### config.mk
export PLATFORM = ihp-sg13g2
export DESIGN_NAME = agc_error_integrator_flat
export DESIGN_NICKNAME = d
export VERILOG_FILES = /design/src/rtl/agc_pkg.sv /design/src/rtl/agc_error_integrator_if.sv /design/src/rtl/agc_sat_add.sv /design/src/rtl/agc_error_integrator.sv /design/src/flat_wrapper.sv
export SDC_FILE = /design/constraint.sdc
export NUM_CORES = 2
export LEC_CHECK = 0
export BUFFER_PORTS_ARGS = -buffer_cell sg13g2_buf_2
export CAP_MARGIN = 20
export CORE_AREA = 18 18 420 423
export CTS_CLUSTER_DIAMETER = 100
export DETAILED_ROUTE_END_ITERATION = 7
export DIE_AREA = 0 0 438 441
export HOLD_SLACK_MARGIN = 0.05
export MAX_ROUTING_LAYER = Metal4
export PLACE_DENSITY = 0.66
export SLEW_MARGIN = 20
export SYNTH_ARGS = -nofsm -noshare
export SYNTH_HDL_FRONTEND = slang
export SYNTH_HIERARCHICAL = 1
export SYNTH_SLANG_ARGS = --single-unit
### constraint.sdc
create_clock -name clk -period 8.5 [get_ports clk]
set_input_delay 0.85 -clock clk [delete_from_list [all_inputs] [get_ports clk]]
set_output_delay 0.85 -clock clk [all_outputs]
set_load 0.01 [all_outputs]
### src/rtl/agc_pkg.sv
// Shared definitions for the AGC error integrator.
// Holds the default widths, the signed range helpers, the saturate-to-width
// function used by the difference stage and the saturating adder, and the
// per-sample update kind decoded in the accumulate stage.
package agc_pkg;

    localparam int AGC_BWIDTH     = 18;
    localparam int AGC_AWIDTH     = 30;
    localparam int AGC_DWIDTH     = 27;
    localparam int AGC_OUTWIDTH   = 48;
    localparam int AGC_NUM_CH     = 4;
    localparam int AGC_CH_WIDTH   = (AGC_NUM_CH > 1) ? $clog2(AGC_NUM_CH) : 1;
    localparam int AGC_LEAK_SHIFT = 12;

    // Signed range of a w-bit two's complement value (w <= 63).
    function automatic longint smax(input int w);
        return (longint'(1) <<< (w - 1)) - longint'(1);
    endfunction

    function automatic longint smin(input int w);
        return -(longint'(1) <<< (w - 1));
    endfunction

    localparam longint OUT_MAX = smax(AGC_OUTWIDTH);
    localparam longint OUT_MIN = smin(AGC_OUTWIDTH);
    localparam longint DIF_MAX = smax(AGC_DWIDTH);
    localparam longint DIF_MIN = smin(AGC_DWIDTH);

    // Clip x into the signed w-bit range; caller truncates the result to w bits.
    function automatic longint sat_to_width(input longint x, input int w);
        longint hi;
        longint lo;
        hi = smax(w);
        lo = smin(w);
        if (x > hi)
            return hi;
        else if (x < lo)
            return lo;
        else
            return x;
    endfunction

    // What the accumulate stage does with the sample currently in it.
    typedef enum logic [1:0] {
        UPD_NONE  = 2'd0,   // no valid sample
        UPD_ACC   = 2'd1,   // integrate the product
        UPD_HOLD  = 2'd2,   // frozen: report current value, no change
        UPD_CLEAR = 2'd3    // coincident clear of the same channel
    } upd_kind_e;

endpackage

### src/rtl/agc_error_integrator_if.sv
// Sample/result bundle of the AGC error integrator.
// slave : the integrator side (samples and clear in, results out).
// master: the driver side (detector/level estimator and gain update stage).
// Inputs : Valid, Ch_Id, Port_Data_A, R_level, Error_Coefficient, Freeze,
//          Clear_Ch, Clear_Id
// Outputs: Valid_out_error, Ch_Out, Error_Out, Sat_Flag
interface agc_error_integrator_if
    import agc_pkg::*;
#(
    parameter int BWIDTH   = AGC_BWIDTH,
    parameter int AWIDTH   = AGC_AWIDTH,
    parameter int DWIDTH   = AGC_DWIDTH,
    parameter int OUTWIDTH = AGC_OUTWIDTH,
    parameter int CH_WIDTH = AGC_CH_WIDTH
) ();

    logic                       Valid;
    logic [CH_WIDTH-1:0]        Ch_Id;
    logic signed [AWIDTH-1:0]   Port_Data_A;
    logic signed [DWIDTH-1:0]   R_level;
    logic signed [BWIDTH-1:0]   Error_Coefficient;
    logic                       Freeze;
    logic                       Clear_Ch;
    logic [CH_WIDTH-1:0]        Clear_Id;

    logic                       Valid_out_error;
    logic [CH_WIDTH-1:0]        Ch_Out;
    logic signed [OUTWIDTH-1:0] Error_Out;
    logic                       Sat_Flag;

    modport slave (
        input  Valid, Ch_Id, Port_Data_A, R_level, Error_Coefficient,
               Freeze, Clear_Ch, Clear_Id,
        output Valid_out_error, Ch_Out, Error_Out, Sat_Flag
    );

    modport master (
        output Valid, Ch_Id, Port_Data_A, R_level, Error_Coefficient,
               Freeze, Clear_Ch, Clear_Id,
        input  Valid_out_error, Ch_Out, Error_Out, Sat_Flag
    );

endinterface

### src/rtl/agc_sat_add.sv
// Signed saturating adder.
// Ports: a, b (signed W) addends; sum (signed W) result clipped to the
// W-bit range; ovf high when clipping occurred.
// The exact W+1-bit sum is formed first so the clip decision is never
// based on a wrapped value. W must not exceed 62.
module agc_sat_add
    import agc_pkg::*;
#(
    parameter int W = AGC_OUTWIDTH
) (
    input  logic signed [W-1:0] a,
    input  logic signed [W-1:0] b,
    output logic signed [W-1:0] sum,
    output logic                ovf
);

    logic signed [W:0] wide;
    longint            wide_l;
    longint            clipped_l;

    assign wide      = $signed({a[W-1], a}) + $signed({b[W-1], b});
    assign wide_l    = longint'(wide);
    assign clipped_l = sat_to_width(wide_l, W);
    assign sum       = W'(clipped_l);
    assign ovf       = (clipped_l != wide_l);

endmodule

### src/rtl/agc_error_integrator.sv
// Multi-channel time-multiplexed AGC error integrator.
// Per valid sample: acc[ch] <= sat(acc[ch] + Coeff * sat(R_level - Data)).
// Ports: clk, rst_n (asynchronous, active-low) and bus (slave modport of
// agc_error_integrator_if) carrying samples, freeze, clear and results.
// Pipeline: S1 input register, S2 saturated difference, S3 product
// register, then accumulate/output, so a sample taken at edge n is
// reported at edge n+3. The accumulator is read and written in the same
// cycle, so back-to-back samples of one channel need no forwarding.
// Build option: define AGC_ERR_LEAK_EN for leaky integration
// (acc - (acc >>> LEAK_SHIFT) + prod); otherwise a pure integrator.
module agc_error_integrator
    import agc_pkg::*;
#(
    parameter int BWIDTH     = AGC_BWIDTH,
    parameter int AWIDTH     = AGC_AWIDTH,
    parameter int DWIDTH     = AGC_DWIDTH,
    parameter int OUTWIDTH   = AGC_OUTWIDTH,
    parameter int NUM_CH     = AGC_NUM_CH,
    parameter int CH_WIDTH   = (NUM_CH > 1) ? $clog2(NUM_CH) : 1,
    parameter int LEAK_SHIFT = AGC_LEAK_SHIFT
) (
    input logic                    clk,
    input logic                    rst_n,
    agc_error_integrator_if.slave  bus
);

    localparam int EXT_W  = ((AWIDTH > DWIDTH) ? AWIDTH : DWIDTH) + 1;
    localparam int PROD_W = DWIDTH + BWIDTH;

`ifdef AGC_ERR_LEAK_EN
    localparam bit LEAK_ON = 1'b1;
`else
    localparam bit LEAK_ON = 1'b0;
`endif

    // S1 registers
    logic                       v1_reg;
    logic [CH_WIDTH-1:0]        ch1_reg;
    logic                       frz1_reg;
    logic signed [AWIDTH-1:0]   data1_reg;
    logic signed [DWIDTH-1:0]   r1_reg;
    logic signed [BWIDTH-1:0]   coef1_reg;

    // S2 registers
    logic                       v2_reg;
    logic [CH_WIDTH-1:0]        ch2_reg;
    logic                       frz2_reg;
    logic signed [DWIDTH-1:0]   diff2_reg;
    logic signed [BWIDTH-1:0]   coef2_reg;

    // S3 registers
    logic                       v3_reg;
    logic [CH_WIDTH-1:0]        ch3_reg;
    logic                       frz3_reg;
    logic signed [OUTWIDTH-1:0] prod3_reg;

    // Accumulators and outputs
    logic signed [OUTWIDTH-1:0] acc_reg [NUM_CH];
    logic                       valid_out_reg;
    logic [CH_WIDTH-1:0]        ch_out_reg;
    logic signed [OUTWIDTH-1:0] error_out_reg;
    logic                       sat_flag_reg;

    // Combinational
    logic                       ch_in_range;
    logic signed [EXT_W-1:0]    diff_wide;
    logic signed [DWIDTH-1:0]   diff_sat;
    logic signed [PROD_W-1:0]   prod_full;
    logic signed [OUTWIDTH-1:0] acc_cur;
    logic signed [OUTWIDTH-1:0] leak_term;
    logic signed [OUTWIDTH-1:0] acc_base;
    logic signed [OUTWIDTH-1:0] sum_sat;
    logic                       sum_ovf;
    logic                       clear_hit;
    upd_kind_e                  upd_kind;
    logic [NUM_CH-1:0]          clr_sel;
    logic [NUM_CH-1:0]          upd_sel;

    // Samples for channels beyond NUM_CH are dropped at the input.
    assign ch_in_range = (int'(bus.Ch_Id) < NUM_CH);

    // Difference computed one bit wider than the widest operand, so it never
    // wraps before being clipped into the DWIDTH range.
    assign diff_wide = EXT_W'(r1_reg) - EXT_W'(data1_reg);
    assign diff_sat  = DWIDTH'(sat_to_width(longint'(diff_wide), DWIDTH));
    assign prod_full = PROD_W'(diff2_reg) * PROD_W'(coef2_reg);

    always_ff @(posedge clk or negedge rst_n) begin
        if (!rst_n) begin
            v1_reg    <= 1'b0;
            ch1_reg   <= '0;
            frz1_reg  <= 1'b0;
            data1_reg <= '0;
            r1_reg    <= '0;
            coef1_reg <= '0;
            v2_reg    <= 1'b0;
            ch2_reg   <= '0;
            frz2_reg  <= 1'b0;
            diff2_reg <= '0;
            coef2_reg <= '0;
            v3_reg    <= 1'b0;
            ch3_reg   <= '0;
            frz3_reg  <= 1'b0;
            prod3_reg <= '0;
        end else begin
            v1_reg    <= bus.Valid && ch_in_range;
            ch1_reg   <= bus.Ch_Id;
            frz1_reg  <= bus.Freeze;
            data1_reg <= bus.Port_Data_A;
            r1_reg    <= bus.R_level;
            coef1_reg <= bus.Error_Coefficient;

            v2_reg    <= v1_reg;
            ch2_reg   <= ch1_reg;
            frz2_reg  <= frz1_reg;
            diff2_reg <= diff_sat;
            coef2_reg <= coef1_reg;

            v3_reg    <= v2_reg;
            ch3_reg   <= ch2_reg;
            frz3_reg  <= frz2_reg;
            prod3_reg <= OUTWIDTH'(prod_full);
        end
    end

    assign acc_cur = acc_reg[ch3_reg];

    // The leak only shrinks the magnitude, so acc_base cannot overflow.
    assign leak_term = LEAK_ON ? (acc_cur >>> LEAK_SHIFT) : '0;
    assign acc_base  = acc_cur - leak_term;

    agc_sat_add #(
        .W (OUTWIDTH)
    ) u_sat_add (
        .a   (acc_base),
        .b   (prod3_reg),
        .sum (sum_sat),
        .ovf (sum_ovf)
    );

    assign clear_hit = bus.Clear_Ch && (bus.Clear_Id == ch3_reg);

    // A clear of the channel being updated takes priority over freeze and
    // integration; freeze also suppresses the leak.
    always_comb begin
        upd_kind = UPD_NONE;
        if (v3_reg) begin
            if (clear_hit)
                upd_kind = UPD_CLEAR;
            else if (frz3_reg)
                upd_kind = UPD_HOLD;
            else
                upd_kind = UPD_ACC;
        end
    end

    // Per-channel write selects: the clear port acts on its own, independent
    // of whatever sample sits in the pipeline.
    for (genvar gi = 0; gi < NUM_CH; gi++) begin : g_sel
        assign clr_sel[gi] = bus.Clear_Ch && (int'(bus.Clear_Id) == gi);
        assign upd_sel[gi] = (upd_kind == UPD_ACC) && (int'(ch3_reg) == gi);
    end

    always_ff @(posedge clk or negedge rst_n) begin
        if (!rst_n) begin
            for (int i = 0; i < NUM_CH; i++)
                acc_reg[i] <= '0;
        end else begin
            for (int i = 0; i < NUM_CH; i++) begin
                if (clr_sel[i])
                    acc_reg[i] <= '0;
                else if (upd_sel[i])
                    acc_reg[i] <= sum_sat;
            end
        end
    end

    always_ff @(posedge clk or negedge rst_n) begin
        if (!rst_n) begin
            valid_out_reg <= 1'b0;
            ch_out_reg    <= '0;
            error_out_reg <= '0;
            sat_flag_reg  <= 1'b0;
        end else begin
            valid_out_reg <= v3_reg;
            sat_flag_reg  <= 1'b0;
            if (v3_reg)
                ch_out_reg <= ch3_reg;
            case (upd_kind)
                UPD_CLEAR: error_out_reg <= '0;
                UPD_HOLD:  error_out_reg <= acc_cur;
                UPD_ACC: begin
                    error_out_reg <= sum_sat;
                    sat_flag_reg  <= sum_ovf;
                end
                default:   error_out_reg <= error_out_reg;
            endcase
        end
    end

    assign bus.Valid_out_error = valid_out_reg;
    assign bus.Ch_Out          = ch_out_reg;
    assign bus.Error_Out       = error_out_reg;
    assign bus.Sat_Flag        = sat_flag_reg;

endmodule

### src/flat_wrapper.sv
// flat-port wrapper written by rule: the top's interface ports become plain ports
module agc_error_integrator_flat import agc_pkg::*;
#(
    parameter int BWIDTH     = AGC_BWIDTH,
    parameter int AWIDTH     = AGC_AWIDTH,
    parameter int DWIDTH     = AGC_DWIDTH,
    parameter int OUTWIDTH   = AGC_OUTWIDTH,
    parameter int NUM_CH     = AGC_NUM_CH,
    parameter int CH_WIDTH   = (NUM_CH > 1) ? $clog2(NUM_CH) : 1,
    parameter int LEAK_SHIFT = AGC_LEAK_SHIFT
)
  (clk, rst_n, bus_Valid, bus_Ch_Id, bus_Port_Data_A, bus_R_level, bus_Error_Coefficient, bus_Freeze, bus_Clear_Ch, bus_Clear_Id, bus_Valid_out_error, bus_Ch_Out, bus_Error_Out, bus_Sat_Flag);
  agc_error_integrator_if #(.BWIDTH(BWIDTH), .AWIDTH(AWIDTH), .DWIDTH(DWIDTH), .OUTWIDTH(OUTWIDTH), .CH_WIDTH(CH_WIDTH)) bus_i ();
  input logic clk;
  input logic rst_n;
  input wire logic [$bits(bus_i.Valid)-1:0] bus_Valid;
  input wire logic [$bits(bus_i.Ch_Id)-1:0] bus_Ch_Id;
  input wire logic [$bits(bus_i.Port_Data_A)-1:0] bus_Port_Data_A;
  input wire logic [$bits(bus_i.R_level)-1:0] bus_R_level;
  input wire logic [$bits(bus_i.Error_Coefficient)-1:0] bus_Error_Coefficient;
  input wire logic [$bits(bus_i.Freeze)-1:0] bus_Freeze;
  input wire logic [$bits(bus_i.Clear_Ch)-1:0] bus_Clear_Ch;
  input wire logic [$bits(bus_i.Clear_Id)-1:0] bus_Clear_Id;
  output wire logic [$bits(bus_i.Valid_out_error)-1:0] bus_Valid_out_error;
  output wire logic [$bits(bus_i.Ch_Out)-1:0] bus_Ch_Out;
  output wire logic [$bits(bus_i.Error_Out)-1:0] bus_Error_Out;
  output wire logic [$bits(bus_i.Sat_Flag)-1:0] bus_Sat_Flag;
  assign bus_i.Valid = bus_Valid;
  assign bus_i.Ch_Id = bus_Ch_Id;
  assign bus_i.Port_Data_A = bus_Port_Data_A;
  assign bus_i.R_level = bus_R_level;
  assign bus_i.Error_Coefficient = bus_Error_Coefficient;
  assign bus_i.Freeze = bus_Freeze;
  assign bus_i.Clear_Ch = bus_Clear_Ch;
  assign bus_i.Clear_Id = bus_Clear_Id;
  assign bus_Valid_out_error = bus_i.Valid_out_error;
  assign bus_Ch_Out = bus_i.Ch_Out;
  assign bus_Error_Out = bus_i.Error_Out;
  assign bus_Sat_Flag = bus_i.Sat_Flag;
  agc_error_integrator #(.BWIDTH(BWIDTH), .AWIDTH(AWIDTH), .DWIDTH(DWIDTH), .OUTWIDTH(OUTWIDTH), .NUM_CH(NUM_CH), .CH_WIDTH(CH_WIDTH), .LEAK_SHIFT(LEAK_SHIFT)) u_core (.clk(clk), .rst_n(rst_n), .bus(bus_i));
endmodule
==> results.cfg <==
[cts]
cts_max_path_buffers = 3
clk_latency_ns = 0.30
ctsResizeCount = 0
cts.sinks = 421
htree_levels = 3
cts_hold_buf = 0
path_clk_slew_ns = 0.03
clockRootBuffer = buf_16
cts_setup_buffers = 0
cts-buffers-inserted = 64
cts_tree = done

[global_routing]
track_usage_pct = 13.9
grt_pass1_vias = 39300
grt_pass1_wl_mm = 245
antenna_found_initial = 0
grt_max_degree = 9
grt.overflow.total = 0

[yosys]
syn_area_per_cell_um2 = 12.9
ys_seq_elements = 421
synth_xor_area_share_pct = 19.6
synthTopCellsByArea = dfrbpq_1, xnor2_1, nand2_1
synth_comb_area_leader = simple AND/OR/NAND/NOR gates
synthMostInstantiatedCell = nand2_1
yosysWarnings = 5
yosys.area.top_type_share_pct = 25.7
ys_types = 40
synthFlopType = dfrbpq_1
synth-compound-area-share_pct = 17.5
yosysSeqAreaShare_pct = 25.7
postSynthCellCount = 6206
netlist_area_um2 = 80100
synth.area.mux_share_pct = 2.80
synth_common_cells = nand2_1, xnor2_1, o21ai_1
syn-num-nets = 6290
synthSimpleGateAreaFrac_pct = 25.8
yosys.area.top_type = dfrbpq_1

[timing]
drv_fanout = 0
finalMaxSlewViolations = 0
fin_skew_ns = 0.0207
max_slew.worst_pin.slew_ns = 0.541
setup_slack_ns = 2.68
whs_ns = 0.191
min_period_over_period_pct = 68.5
period_minus_slack_ns = 5.82
timing.setup.tns_ns = 0
rsz0062_at_grt = false
setup_viol = 0
final-hold-violation-count = 0
fmax_mhz = 172
maxSlewHeadroom_pct = 78.4

[flow_run]
maxCapViolations = 0

[final_layout]
largest_reg_flops = 192
syn2layout_area_growth_pct = 2.11
num_antenna_cells = 0
fin_area_um2 = 81800
fin_nets = 6393
drive_gt1_share_pct = 3.90

[setup_path]
critPathKind = flip-flop to flip-flop
critPathBufInv = 6
cpMaxStageDelayCell = a221oi_1
critical_path.startpoint_type = flip-flop
slowest_delay_ns = 0.30
critPathMostFrequentCell = buf_1
critPathArrivalTime_ns = 5.99
cpLargestDelayFamily = simple AND/OR/NAND/NOR gates
critPathMaxFanout = 8
required_ns = 8.67
end_kind = flip-flop

[drt]
drcViolationCount = 0
avgViaCountPerCell = 6.34
routedWlPerCell_um = 24.6
routed-wl-metal4_mm = 5.91
via_count = 40000
routed_wl_mm = 155
drt-initial-drc-count = 1977
drtPass1Iterations = 5
dr_wl_metal3_mm = 70.9
metal2Wirelength_mm = 78.6
drtAntennaViolNets = 0

[min_path]
min_path_type = flip-flop to flip-flop

[floorplan]
start_util_pct = 49.8
die_h_um = 441
core-area_um2 = 161000
fp.dieW_um = 438
ios = 136
core.rowCount = 106
nWellTaps = 0
dieArea_um2 = 193000

[placed_design]
port_buffers = 135
placed_area_um2 = 78700
dp_hpwl_mm = 129
post-place-ws_ns = 2.68
gp_congestion = 0.612

[status]
status = completed
cells by family (layout without fill, tap and decap cells):
kind of cell / count (synthesis) / count (layout)
compound gates: 1432 / 1432
xor+xnor: 1083 / 1083
buf+inv: 719 / 827
flops: 421 / 421
mux: 71 / 71
simple gates: 2480 / 2480
routing by layer:
layer / vias up / GRT usage (%) / share of wire (%)
Metal3: 881 / 17.2 / 46
Metal2: 18000 / 23.5 / 51
Metal5: - / - / 0
Metal1: 21100 / - / -
Metal4: 0 / 0.245 / 3.8
worst register-to-register path, delay by kind of cell, from the launching register on:
family,cells,stage delay (ns)
AOI/OAI and AO/OA,14,1.96
xor gates and xnor gates,1,0.26
buffers and inverters,6,1.05
DFF,1,0.20
muxes,1,0.21
and+or+nand+nor,14,2.00
per-stage QoR:
step / std cells / util [%]
floorplan: 6206 / -
global placement: 6243 / 48.9
detailed placement: 6243 / 48.9
CTS: 6314 / 50.8
global route: 6314 / 50.8
finish: 6314 / 50.8
cells in the final DEF (no fill, tap or decap), drive strengths merged, types with 83 or more instances in the layout:
| master | netlist | layout |
|---|---|---|
| or2 | 131 | 131 |
| xor2 | 294 | 294 |
| a22oi | 118 | 118 |
| nand3 | 183 | 183 |
| nand2 | 1000 | 1000 |
| and2 | 151 | 151 |
| xnor2 | 789 | 789 |
| a21o | 140 | 140 |
| dfrbpq | 421 | 421 |
| inv | 174 | 177 |
| nor2b | 83 | 83 |
| nand4 | 106 | 106 |
| nor2 | 425 | 425 |
| o21ai | 763 | 763 |
| nand2b | 202 | 202 |
| a21oi | 363 | 363 |
| buf | 544 | 650 |
area by class of cell:
cell class / count / area, um2
fillers: 9650 / 79200
flip-flops and latches: 421 / 20600
clock buffers: 68 / 3060
repair buffers: 582 / 4470
inverters: 174 / 949
multi-input cells: 5066 / 52700
clock inverters: 3 / 18.1
worst paths after layout:
path                                      start  cells after the start              endpoint  slack [ns]
min in group asynchronous                 rst_n                      1   u_core/prod3_reg[3]        0.92
max in group asynchronous                 rst_n                      9   u_core/acc_reg[138]        5.62
min                        u_core/coef1_reg[14]                      0  u_core/coef2_reg[14]        0.19
max reg2reg                 u_core/coef2_reg[1]                     36  u_core/prod3_reg[44]        2.68
max                         u_core/coef2_reg[1]                     36  u_core/prod3_reg[44]        2.68
min reg2reg                u_core/coef1_reg[14]                      0  u_core/coef2_reg[14]        0.19
Power is left out: the tool's default activity adds up to more than one toggle a clock period on the data nets, which glitch-free logic cannot reach.
